[config.mk]
export PLATFORM = ihp-sg13g2
export DESIGN_NAME = serializer_feed_arbiter
export DESIGN_NICKNAME = d
export VERILOG_FILES = /design/src/rtl/serializer_arb_pkg.sv /design/src/rtl/serializer_feed_arbiter_rr_pick.sv /design/src/rtl/serializer_feed_arbiter.sv
export SDC_FILE = /design/constraint.sdc
export NUM_CORES = 1
export LEC_CHECK = 0
export ABC_AREA = 0
export BUFFER_PORTS_ARGS = -buffer_cell sg13g2_buf_2
export CAP_MARGIN = 20
export CORE_MARGIN = 24
export CORE_UTILIZATION = 34
export DETAILED_ROUTE_END_ITERATION = 12
export GPL_TIMING_DRIVEN = 0
export PLACE_DENSITY = 0.86
export SYNTH_ARGS = -nofsm -noshare
export SYNTH_HDL_FRONTEND = slang
export SYNTH_HIERARCHICAL = 1
export SYNTH_SLANG_ARGS = --single-unit
[constraint.sdc]
create_clock -name clk -period 1.6 [get_ports clk]
set_clock_uncertainty 0.15 [all_clocks]
set_input_delay 0.48 -clock clk [delete_from_list [all_inputs] [get_ports clk]]
set_output_delay 0.48 -clock clk [all_outputs]
set_load 0.02 [all_outputs]
[src/rtl/serializer_arb_pkg.sv]
// Shared types and defaults for the serializer feed arbiter.
//   arb_state_t    : arbiter FSM state (IDLE / BURST)
//   *_DEF          : default parameter values used by the top level
package serializer_arb_pkg;

  typedef enum logic {
    IDLE  = 1'b0,
    BURST = 1'b1
  } arb_state_t;

  localparam int NUM_REQ_DEF   = 4;
  localparam int MAX_BURST_DEF = 8;
  localparam int DATA_W_DEF    = 64;

endpackage

[src/rtl/serializer_feed_arbiter_rr_pick.sv]
// Combinational round-robin picker.
//   req_i  : request vector
//   last_i : index of the previously released requester
//   pick_o : first requester with req set, searching from last_i+1 (wrapping)
//   any_o  : at least one request is set
module rr_pick #(
  parameter int NUM_REQ = 4,
  parameter int ID_W    = $clog2(NUM_REQ)
) (
  input  logic [NUM_REQ-1:0] req_i,
  input  logic [ID_W-1:0]    last_i,
  output logic [ID_W-1:0]    pick_o,
  output logic               any_o
);

  logic [ID_W-1:0] idx;

  // Offsets 1..NUM_REQ: the last granted requester is considered last, so a
  // lone requester still wins.
  always_comb begin
    pick_o = '0;
    any_o  = 1'b0;
    idx    = '0;
    for (int k = 1; k <= NUM_REQ; k++) begin
      idx = ID_W'((int'(last_i) + k) % NUM_REQ);
      if (!any_o && req_i[idx]) begin
        any_o  = 1'b1;
        pick_o = idx;
      end
    end
  end

endmodule

[src/rtl/serializer_feed_arbiter.sv]
// Round-robin arbiter feeding one serializer input FIFO from NUM_REQ word
// producers. A grant lasts up to MAX_BURST words and is released on a last
// word, a full burst, or a valid bubble from the granted requester.
//   clk, reset_n            : clock, async active-low reset
//   req_valid/data/last     : per-requester word stream (data packed, i at [i*DATA_W +: DATA_W])
//   req_ready               : per-requester accept (combinational from fifo_full)
//   fifo_full               : FIFO full flag, zero-latency backpressure
//   fifo_strobe, fifo_data  : FIFO write side
//   grant_id, busy          : current grant and BURST indication
module serializer_feed_arbiter
  import serializer_arb_pkg::*;
#(
  parameter int NUM_REQ   = NUM_REQ_DEF,
  parameter int DATA_W    = DATA_W_DEF,
  parameter int MAX_BURST = MAX_BURST_DEF,
  parameter int ID_W      = $clog2(NUM_REQ)
) (
  input  logic                      clk,
  input  logic                      reset_n,
  input  logic [NUM_REQ-1:0]        req_valid,
  input  logic [NUM_REQ*DATA_W-1:0] req_data,
  input  logic [NUM_REQ-1:0]        req_last,
  output logic [NUM_REQ-1:0]        req_ready,
  input  logic                      fifo_full,
  output logic                      fifo_strobe,
  output logic [DATA_W-1:0]         fifo_data,
  output logic [ID_W-1:0]           grant_id,
  output logic                      busy
);

  localparam int CNT_W = $clog2(MAX_BURST + 1);

  arb_state_t        state_q, state_d;
  logic [ID_W-1:0]   grant_q, grant_d;
  logic [ID_W-1:0]   last_q, last_d;
  logic [CNT_W-1:0]  cnt_q, cnt_d;
  logic [CNT_W-1:0]  cnt_inc;

  logic [DATA_W-1:0] word [NUM_REQ];
  logic [ID_W-1:0]   pick;
  logic              pick_any;
  logic              in_burst;
  logic              g_valid, g_last, xfer;

  rr_pick #(.NUM_REQ(NUM_REQ), .ID_W(ID_W)) u_pick (
    .req_i  (req_valid),
    .last_i (last_q),
    .pick_o (pick),
    .any_o  (pick_any)
  );

  assign in_burst = (state_q == BURST);

  for (genvar g = 0; g < NUM_REQ; g++) begin : g_lane
    assign word[g]      = req_data[g*DATA_W +: DATA_W];
    assign req_ready[g] = in_burst && (grant_q == ID_W'(g)) && !fifo_full;
  end

  assign g_valid = req_valid[grant_q];
  assign g_last  = req_last[grant_q];
  assign xfer    = in_burst && g_valid && !fifo_full;
  assign cnt_inc = cnt_q + CNT_W'(1);

  always_comb begin
    state_d = state_q;
    grant_d = grant_q;
    last_d  = last_q;
    cnt_d   = cnt_q;
    case (state_q)
      IDLE: begin
        if (pick_any) begin
          state_d = BURST;
          grant_d = pick;
          cnt_d   = '0;
        end
      end
      BURST: begin
        if (!g_valid) begin
          // Bubble from the granted requester gives up the grant, even when
          // the FIFO is full at the same time.
          state_d = IDLE;
          last_d  = grant_q;
        end else if (xfer) begin
          cnt_d = cnt_inc;
          if (g_last || (cnt_inc == CNT_W'(MAX_BURST))) begin
            state_d = IDLE;
            last_d  = grant_q;
          end
        end
      end
      default: state_d = IDLE;
    endcase
  end

  always_ff @(posedge clk or negedge reset_n) begin
    if (!reset_n) begin
      state_q <= IDLE;
      grant_q <= '0;
      last_q  <= ID_W'(NUM_REQ - 1);
      cnt_q   <= '0;
    end else begin
      state_q <= state_d;
      grant_q <= grant_d;
      last_q  <= last_d;
      cnt_q   <= cnt_d;
    end
  end

  assign fifo_strobe = xfer;
  assign fifo_data   = word[grant_q];
  assign grant_id    = grant_q;
  assign busy        = in_burst;

endmodule
=== Word-level counts from Yosys, hierarchy flattened ===
Index checks and enable logic that the tools add are counted.
W data, S select, Z words.

* Output and inout port bits: 72
* Word-level logic and storage cells: 83
* Register bits: 9

* Bitwise logic cells: 2
* Mux-type cells: 35
* Magnitude comparators: 6
* Equality and inequality tests: 9
* Add/sub/neg operators: 5
* Reduce and logical (&&, ||, !) cells: 22

{| class="wikitable"
|+ Operator list
! cell !! count
|-
| $bmux W64 S2 || 1
|-
| $mux W64 || 2
|-
| $lt A2 B3 Y1 const B || 5
|-
| $mux W1 || 14
|-
| $mux W2 || 7
|-
| $logic_and A1 B1 Y1 || 13
|-
| $bmux W1 S2 || 6
|-
| $mux W4 || 3
|-
| $pmux W4 S2 || 1
|-
| $ne A2 B2 Y1 const B || 3
|-
| $reduce_and A3 Y1 || 2
|-
| $add A2 B1 Y2 const B || 2
|-
| $add A2 B2 Y2 const B || 2
|-
| $add A4 B1 Y4 const B || 1
|-
| $eq A2 B2 Y1 const B || 2
|-
| $eq A4 B4 Y1 const B || 1
|-
| $logic_not A1 Y1 || 4
|-
| $ne A2 B1 Y1 const B || 2
|-
| $ge A3 B3 Y1 const B || 1
|-
| $not A2 Y3 || 1
|-
| $eq A2 B1 Y1 const B || 1
|-
| $logic_not A2 Y1 || 1
|-
| $pmux W1 S2 || 1
|-
| $reduce_and A2 Y1 || 1
|-
| other kinds (2) || 2
|}

=== Depth between registers and ports, before layout ===
Gate-level depths: netlist of the first run.

* Depth after elaboration: 15
* Depth in mapped cells: 6
* Mapped depth without buffers: 6

=== Modules after synthesis ===
Netlist of the first run, hierarchy kept.

{| class="wikitable"
|+ By module, submodules not included
! module !! area each (um2) !! times used !! seq. area each (um2) !! cells an instance
|-
| serializer_feed_arbiter || 3538.0 || 1 || 440.9 || 141
|-
| rr_pick || 148.7 || 1 || 0.0 || 15
|}

=== Worst setup path after synthesis of the first run ===
Ideal clock, no wire load.

* Path kind: reg2out
* From: register grant_q[1] (netlist: grant_id[1])
* To: output port fifo_data[29]
* Data required time: 0.970 ns
* Setup slack: -0.082 ns
* Cell stages (with the launch flop): 4
* Data arrival time: 1.052 ns
* Path through: dfrbpq_1 buf_8 buf_1 mux4_1

* Word-level cells in the longest chain between the ends: 4

{| class="wikitable"
|+ Ends and longest elaborated chain
! element !! line !! RTL
|-
| start: declaration || serializer_feed_arbiter.sv:34 || <nowiki>logic [ID_W-1:0] grant_q, grant_d;</nowiki>
|-
| start signal: assignment || serializer_feed_arbiter.sv:103 || <nowiki>grant_q <= grant_d;</nowiki>
|-
| $not A2 Y3 (implied by the code) || serializer_feed_arbiter.sv:110 || <nowiki>assign fifo_data = word[grant_q];</nowiki>
|-
| $bmux W64 S2 || serializer_feed_arbiter.sv:110 ||
|-
| $mux W64 (implied by the code) (2 in series) || serializer_feed_arbiter.sv:110 ||
|-
| end: declaration || serializer_feed_arbiter.sv:26 || <nowiki>output logic [DATA_W-1:0] fifo_data,</nowiki>
|}

No other way between the ends. The select of a mux whose other input is x is not followed.

=== Worst setup path in the final report of the first run ===
* From: register grant_q[1] (netlist: grant_id[1])
* To: output port fifo_data[43]

Same word-level chain as after synthesis.

==> qor.yml, run 1 <==
clocking:
  clock_latency_ns: 0.17
  cts.htree.levels: 1
  cts-root-buf: "buf_4"
  cts.hold.buffers_added: 0
  clockBufferDepth: 2
  path_clk_slew_ns: 0.05
  cts_tree: "done"
  cts_sinks: 9
  numCtsBuffers: 3
critical_path:
  timing.rr.start: "grant_id[0]"
  cp-start-kind: "flip-flop"
  crit_type: "reg -> out"
  r2r_cells: 8
  rrSetupSlack_ns: 0.07
  r2r_end: "cnt_q[2]"
  setup.worst_path.end_class: "primary output"
  cp_max_fo: 8
  cp.required_ns: 0.97
  arrival_ns: 1.05
logic_synthesis:
  synthTopCellsByArea: "mux4_1 (68%), dfrbpq_1 (12%), o21ai_1 (2.7%), inv_1 (1.8%), buf_2 (1.7%)"
  yosys.area.top_type_share_pct: 68.2
  ys_types: 21
  syn-mean-instance-area_um2: 23.6
  synth_seq_cells: 9
  yosysWarnings: 4
  synthesis.nets: 423
  yosys.area.top_type: "mux4_1"
  yosysSeqAreaShare_pct: 12.0
  netlist_area_mm2: 0.00369
  syn_inst: 156
grt:
  grt_pass1_wl_um: 35600
  overflow: 0
  grt_pass1_vias: 3424
  grt_antenna_before_repair: 0
  track_usage_pct: 14.7
  grt_max_degree: 9
placement:
  pre_cts_ws_ns: -0.526
  placed_area_mm2: 0.00688
  dp_hpwl_um: 22600
  gp_congestion: 0.695
  io_buffers: 338
pwr:
  clkPwrFrac_pct: 2.0
  p_leak_nw: 230
  p_sw_mw: 2.57
  peakVddDrop_mv: 10.2
  switching_share_pct: 37.9
  seq_power_share_pct: 7.4
  powerDensity_mw_per_mm2: 807
  internal-power_mw: 4.22
  combPwrFrac_pct: 90.6
finish:
  seq_area_um2: 445
  finalInstanceArea_mm2: 0.00841
  multiInputGateArea_mm2: 0.00306
  antennaDiodeCount: 0
  num-fill-cells: 327
  final_nets: 802
  drive_gt1_share_pct: 72.7
  area_growth_pct: 128
detailed_routing:
  remaining_drc_errors: 0
  vias: 3790
  via_per_inst: 7.10
  drt-metal2-wl_um: 14600
  wl_metal4_um: 2720
  firstDrtPassIters: 4
  post_drt_wl_per_cell_um: 56.0
  first_iter_violations: 350
  highest_layer: "Metal5"
  drt_wl_total_um: 29900
  dr_wl_metal3_um: 12400
  antenna_left: 0
timing:
  slew_violations: 0
  setup_ws_ns: -0.0799
  max_slew_margin_pct: 89.6
  fin_crit_ns: 1.68
  timing.final.crit_share_pct: 105
  hold_violations: 0
  fmax_ghz: 0.595
  tightestPinTransition_ns: 0.261
  fanout_violations: 0
  rsz0062_at_grt: "yes"
  setup_violations: 46
worst_hold_path:
  worstHoldStart: "cnt_q[1]"
  hold_depth: 1
  holdPathEnd: "cnt_q[1]"
  holdCritPathClass: "reg -> reg"
die:
  fp.dieH_um: 152
  die_width_um: 152
  start_util_pct: 36.2
  core_area_mm2: 0.0102
  taps: 0
  die_area_mm2: 0.0231
  fp-row-count: 26
  ios: 339
job:
  max_cap_viol_count: 0
status:
  violations: "setup timing"
  outcome: "finished, violations left"
## sequential cells by signal, summed over array words and instances, names as in the netlist
| register | flops |
|---|---|
| busy | 1 |
| grant_id | 2 |
| last_q | 2 |
| cnt_q | 4 |
## how the worst max path moves through the flow
stage | cells after the start | slack (ns) | start | to
finish | 5 | -0.08 | grant_id[1] | fifo_data[43]
global route | 5 | -0.11 | grant_id[1] | fifo_data[43]
CTS | 7 | -0.04 | grant_id[0] | fifo_data[30]
detailed placement | 6 | -0.53 | grant_id[1] | fifo_data[30]
global placement | 5 | -0.21 | req_valid[1] | fifo_strobe
floorplan | 3 | 0.009 | req_valid[1] | fifo_strobe
## power groups by stage
stage / sequential (mW) / clock [mW] / combinational (mW)
2_1_floorplan: 0.495 / 0 / 2.91
4_1_cts: 0.493 / 0.125 / 5.56
5_1_grt: 0.510 / 0.139 / 6.30
6_report: 0.503 / 0.134 / 6.15
3_3_place_gp: 0.482 / 0 / 4.19
3_5_place_dp: 0.485 / 0 / 4.37
## layer usage
layer	vias to the layer above	track usage, %
Metal5	-	0
Metal4	14	1.30
Metal3	338	22.0
Metal2	1915	37.7
Metal1	1523	-
## area by class of cell
| cell class | count | area share (%) |
|---|---|---|
| multi-input combinational | 119 | 36.5 |
| clock buffer | 3 | 0.518 |
| inverter | 12 | 0.842 |
| clock inverter | 1 | 0.0648 |
| buffer | 15 | 5.20 |
| sequential | 9 | 5.29 |
| timing repair buffer | 375 | 51.6 |
## per-stage QoR
stage          hold slack [ns]  util (%)  setup TNS, ns  power, mW  std cells
3_3_place_gp             0.145      66.3          -3.29       4.67        494
4_1_cts                  0.162      79.2         -0.514       6.18        529
3_5_place_dp             0.150      67.5         -27.01       4.85        511
2_1_floorplan            0.128         -              0       3.40        156
5_1_grt                  0.210      82.5          -3.14       6.95        534
6_report                 0.178      82.5          -1.06       6.79        534
## cell usage in the layout, fill, tap and decap left out, types with 5 or more instances in the layout
cell | Yosys | final
nand3_1 | 6 | 6
a21oi_1 | 5 | 5
buf_4 | 0 | 16
o21ai_1 | 11 | 11
mux4_1 | 66 | 66
buf_8 | 1 | 30
buf_2 | 7 | 310
dfrbpq_1 | 9 | 7
buf_1 | 8 | 16
buf_16 | 0 | 21
inv_1 | 12 | 10
## cell usage after synthesis (all sizes together)
cell / count
inv: 12
nand3: 6
nor3: 3
or4: 3
nand4: 1
nand2b: 2
nor2b: 3
buf: 16
and3: 1
dfrbpq: 9
mux2: 2
a22oi: 3
nor2: 4
and2: 2
o21ai: 11
nand2: 5
a21oi: 5
a221oi: 2
mux4: 66
## logic make-up (layout without fill, tap and decap cells)
kind of cell,Yosys count,in the layout,share of synthesized area (%)
simple gates,30,30,7.53
compound gates,21,21,5.61
flops,9,9,12.0
mux,68,68,69.2
buf+inv,28,406,5.71
## what timing repair did
action / 4_1_cts / 5_1_grt
pin swaps: 0 / 2
setup endpoints to repair: 69 / 66
cloned: 0 / 0
resized for setup: 116 / 38
setup buffers: 15 / 7
## critical path, cell delays in order, from the launching register on
cell and delay [ns]:
dfrbpq_2 0.22, buf_16 0.10, buf_8 0.09, buf_16 0.08, mux4_1 0.28, buf_8 0.11
Note: power is estimated with default switching activity, not from simulation.
==> run 2, diff against run 1 <==
==> constraint.sdc (replaced) <==
create_clock -name clk -period 1.6 [get_ports clk]
set_clock_uncertainty 0.15 [all_clocks]
set_input_delay 0.48 -clock clk [delete_from_list [all_inputs] [get_ports clk]]
set_output_delay 0.48 -clock clk [all_outputs]
set_load 0.05 [all_outputs]
==> qor.yml, run 2 (synthesis results as in run 1) <==
status:
  outcome: "finished, violations left"
  violations: "setup timing"
timing:
  max_slew_margin_pct: 90.9
  slew_violations: 0
  timing.final.crit_share_pct: 105
  tightestPinTransition_ns: 0.228
  fin_crit_ns: 1.68
  finalSetupTns_ns: -1.39
  rsz0062_at_grt: "yes"
  setup_ws_ns: -0.0792
  holdWs_ns: 0.163
  fmax_ghz: 0.596
  setup_violations: 54
  fanout_violations: 0
  hold_violations: 0
critical_path:
  setup.worst_path.end_class: "primary output"
  slowest_delay_ns: 0.20
  crit_chain: "buf_8, buf_16, buf_16, buf_16, buf_16, mux4_1, buf_8"
  cp-start-kind: "flip-flop"
  cp.required_ns: 0.97
  cp_max_fo: 8
  cpLargestDelayFamily: "buffers and inverters"
  cp_slowest_cell: "dfrbpq_2"
  arrival_ns: 1.05
  worst-path-buf-inv: 6
  cpMostUsedCell: "buf_16"
  crit_type: "reg -> out"
clocking:
  path_clk_slew_ns: 0.04
  cts_sinks: 9
  cts.hold.buffers_added: 0
  numCtsBuffers: 3
  clockBufferDepth: 2
  cts_tree: "done"
  clock_latency_ns: 0.16
  cts.htree.levels: 1
  cts-root-buf: "buf_4"
detailed_routing:
  wl_metal4_um: 2730
  drt-metal2-wl_um: 14400
  firstDrtPassIters: 4
  vias: 3591
  post_drt_wl_per_cell_um: 53.6
  remaining_drc_errors: 0
  via_per_inst: 6.70
  first_iter_violations: 430
  dr_wl_metal3_um: 11500
  drt_wl_total_um: 28700
  highest_layer: "Metal5"
  antenna_left: 0
placement:
  io_buffers: 338
  gp_congestion: 0.681
  placed_area_mm2: 0.00693
  dp.cells: 511
  dp_hpwl_um: 21500
  pre_cts_ws_ns: -0.538
die:
  die_width_um: 152
  core_area_mm2: 0.0102
  start_util_pct: 36.2
  ios: 339
  taps: 0
  die_area_mm2: 0.0231
  fp-row-count: 26
  fp.dieH_um: 152
finish:
  final_nets: 804
  final_util_pct: 86.4
  seq_area_um2: 445
  final_common_cell: "buf_2"
  finalInstanceArea_mm2: 0.00880
  drive_gt1_share_pct: 73.1
  fin_cells: 536
  multiInputGateArea_mm2: 0.00307
  layout_common_cells: "buf_2 (277), mux4_1 (66), buf_4 (40), buf_8 (39), buf_16 (24)"
  antennaDiodeCount: 0
  num-fill-cells: 302
  area_growth_pct: 139
  regMostFlops: "cnt_q"
  largest_reg_flops: 4
grt:
  grt_pass1_wl_um: 36300
  grt_pass1_vias: 3556
  track_usage_pct: 15.0
  grt_antenna_before_repair: 0
  grt_max_degree: 9
  overflow: 0
worst_hold_path:
  holdCritPathClass: "reg -> reg"
pwr:
  powerDensity_mw_per_mm2: 930
  peakVddDrop_mv: 8.77
  p_leak_nw: 217
  fin_total_pwr_mw: 8.18
job:
  max_cap_viol_count: 0
## run 2: cell types whose count changed in the layout (fill, tap and decap cells not counted)
| cell | before | now |
|---|---|---|
| buf_1 | 16 | 15 |
| buf_4 | 16 | 40 |
| buf_16 | 21 | 24 |
| inv_4 | 0 | 1 |
| nor2_2 | 1 | 2 |
| nor2_1 | 3 | 2 |
| buf_2 | 310 | 277 |
| buf_8 | 30 | 39 |
| inv_2 | 3 | 2 |
## run 2: layout make-up
class	count	area share, %
inverter	12	0.845
sequential	9	5.05
timing repair buffer	377	52.9
multi-input combinational	119	34.9
clock buffer	3	0.495
clock inverter	1	0.0618
buffer	15	5.79
## run 2: path summary, 6_finish.rpt
kind | start | to | slack (ns) | cells after the start
min in group asynchronous | reset_n | cnt_q[3] | 0.34 | 1
worst min-delay path | cnt_q[2] | cnt_q[2] | 0.16 | 2
worst max-delay path | grant_id[0] | fifo_data[44] | -0.08 | 7
worst min register to register | cnt_q[2] | cnt_q[2] | 0.16 | 2
worst max register to register | grant_id[0] | cnt_q[2] | 0.15 | 8
max in group asynchronous | reset_n | busy | 0.67 | 2
## run 2: where the power goes
group	total [mW]	internal (mW)	switching, mW
Sequential	0.496	0.439	0.0573
Clock	0.120	0.0705	0.0494
Combinational	7.57	4.12	3.45
Total	8.18	4.63	3.55
## run 2: timing repair
action | 4_1_cts | 5_1_grt
endpoints found under the setup margin | 69 | 64
setup buffers | 14 | 8
resized for setup | 177 | 26
pin swaps | 0 | 1
## run 2: worst reg2reg max path, stage delays in order (launching register included)
cell and delay, ns:
dfrbpq_2 0.20, buf_8 0.09, buf_2 0.10, mux4_1 0.15
buf_8 0.08, buf_1 0.14, nand4_1 0.18, a221oi_1 0.17
a21oi_1 0.06
## run 2: layer usage
metal,global-route usage (%),up-vias
Metal5,0,-
Metal4,2.65,2
Metal3,21.3,244
Metal2,38.2,1812
Metal1,-,1533
==> run 3, diff against run 2 <==
--- a/config.mk
+++ b/config.mk
@@ -13,6 +13,7 @@
 export DETAILED_ROUTE_END_ITERATION = 12
 export GPL_TIMING_DRIVEN = 0
 export PLACE_DENSITY = 0.86
+export SKIP_LAST_GASP = 1
 export SYNTH_ARGS = -nofsm -noshare
 export SYNTH_HDL_FRONTEND = slang
 export SYNTH_HIERARCHICAL = 1
==> qor.yml, run 3 (synthesis results as in run 1) <==
detailed_routing:
  drt-metal2-wl_um: 14600
  wl_metal4_um: 2040
  drt_wl_total_um: 28000
  vias: 3580
  firstDrtPassIters: 4
  highest_layer: "Metal5"
  antenna_left: 0
  first_iter_violations: 431
  post_drt_wl_per_cell_um: 52.1
  via_per_inst: 6.65
  dr_wl_metal3_um: 11300
  remaining_drc_errors: 0
finish:
  seq_area_um2: 445
  area_growth_pct: 136
  final_util_pct: 85.5
  num-fill-cells: 311
  largest_reg_flops: 4
  drive_gt1_share_pct: 71.9
  fin_cells: 538
  regMostFlops: "cnt_q"
  multiInputGateArea_mm2: 0.00307
  layout_common_cells: "buf_2 (275), mux4_1 (66), buf_8 (43), buf_4 (38), buf_1 (21)"
  final_nets: 806
  finalInstanceArea_mm2: 0.00871
  antennaDiodeCount: 0
  final_common_cell: "buf_2"
status:
  violations: "setup timing"
  outcome: "finished, violations left"
timing:
  setup_violations: 49
  slew_violations: 0
  rsz0062_at_grt: "yes"
  setup_ws_ns: -0.0518
  hold_violations: 0
  tightestPinTransition_ns: 0.234
  fanout_violations: 0
  timing.final.crit_share_pct: 103
  fmax_ghz: 0.605
  fin_crit_ns: 1.65
  finalSetupTns_ns: -0.951
  max_slew_margin_pct: 90.7
critical_path:
  arrival_ns: 1.02
  crit_chain: "buf_16, buf_1, mux4_1, nand2_2, inv_4, buf_16"
  cpMostUsedCell: "buf_16"
  cp.required_ns: 0.97
  slowest_delay_ns: 0.27
  crit_type: "reg -> out"
  setup.worst_path.end_class: "primary output"
  cp_slowest_cell: "mux4_1"
  cp_max_fo: 8
  cp-start-kind: "flip-flop"
clocking:
  clock_latency_ns: 0.16
  cts_sinks: 9
  cts.htree.levels: 1
  path_clk_slew_ns: 0.04
  clockBufferDepth: 2
  cts_tree: "done"
  cts.hold.buffers_added: 0
  numCtsBuffers: 3
  cts-root-buf: "buf_4"
worst_hold_path:
  holdCritPathClass: "reg -> reg"
grt:
  track_usage_pct: 15.1
  grt_antenna_before_repair: 0
  overflow: 0
  grt_pass1_wl_um: 36400
  grt_max_degree: 9
  grt_pass1_vias: 3557
die:
  ios: 339
  taps: 0
  fp-row-count: 26
  die_area_mm2: 0.0231
  core_area_mm2: 0.0102
  die_width_um: 152
  start_util_pct: 36.2
  fp.dieH_um: 152
pwr:
  powerDensity_mw_per_mm2: 916
  p_leak_nw: 217
  peakVddDrop_mv: 6.45
placement:
  dp.cells: 511
  io_buffers: 338
  placed_area_mm2: 0.00693
  dp_hpwl_um: 21500
  pre_cts_ws_ns: -0.538
  gp_congestion: 0.681
job:
  max_cap_viol_count: 0
[run 3: cell types whose count changed in the layout (fill, tap and decap cells not counted), sizes merged]
| cell | previous run | this run |
|---|---|---|
| buf | 395 | 397 |
[run 3: layout make-up]
cell class / instances / area share [%]
repair buffers: 381 / 54.2
multi-input cells: 119 / 35.2
flip-flops and latches: 9 / 5.10
plain buffers: 13 / 4.08
inverters: 12 / 0.833
clock buffers: 3 / 0.500
clock inverters: 1 / 0.0625
[run 3: worst paths after layout]
path,from,to,slack [ns],cells after the start
max,grant_id[1],fifo_strobe,-0.05,6
min,cnt_q[2],cnt_q[2],0.16,2
max reg2reg,grant_id[1],cnt_q[2],0.12,7
min reg2reg,cnt_q[2],cnt_q[2],0.16,2
max in group asynchronous,reset_n,busy,0.67,2
min in group asynchronous,reset_n,cnt_q[3],0.34,1
[run 3: power by group]
group,switching [mW],internal [mW]
sequential,0.0701,0.439
clock,0.0509,0.0706
combinational,3.38,3.97
total,3.50,4.48
[run 3: per-stage QoR]
stage                     hold WS (ns)  total power, mW
after CTS                        0.162             7.61
after detailed placement         0.152             5.88
after global placement           0.145             5.71
after global routing             0.177             8.17
after floorplan                  0.128             4.45
final                            0.161             7.97
[run 3: layer usage]
layer / global-route usage, % / vias to the layer above
Metal5: 0 / -
Metal4: 2.82 / 2
Metal3: 21.4 / 199
Metal2: 38.4 / 1846
Metal1: - / 1533
[run 3: worst max-delay path: cells and delay by family (launching register included)]
kind / cells / cell delay [ns]
flip-flops: 1 / 0.21
buffers and inverters: 4 / 0.30
multiplexers: 1 / 0.27
AND/OR/NAND/NOR: 1 / 0.07
[run 3: what timing repair did]
item | in CTS | in global routing
endpoints found under the setup margin | 69 | 64
setup buffers | 14 | 14
gates resized for setup | 176 | 29
pin swaps | 0 | 3
gates cloned | 0 | 0
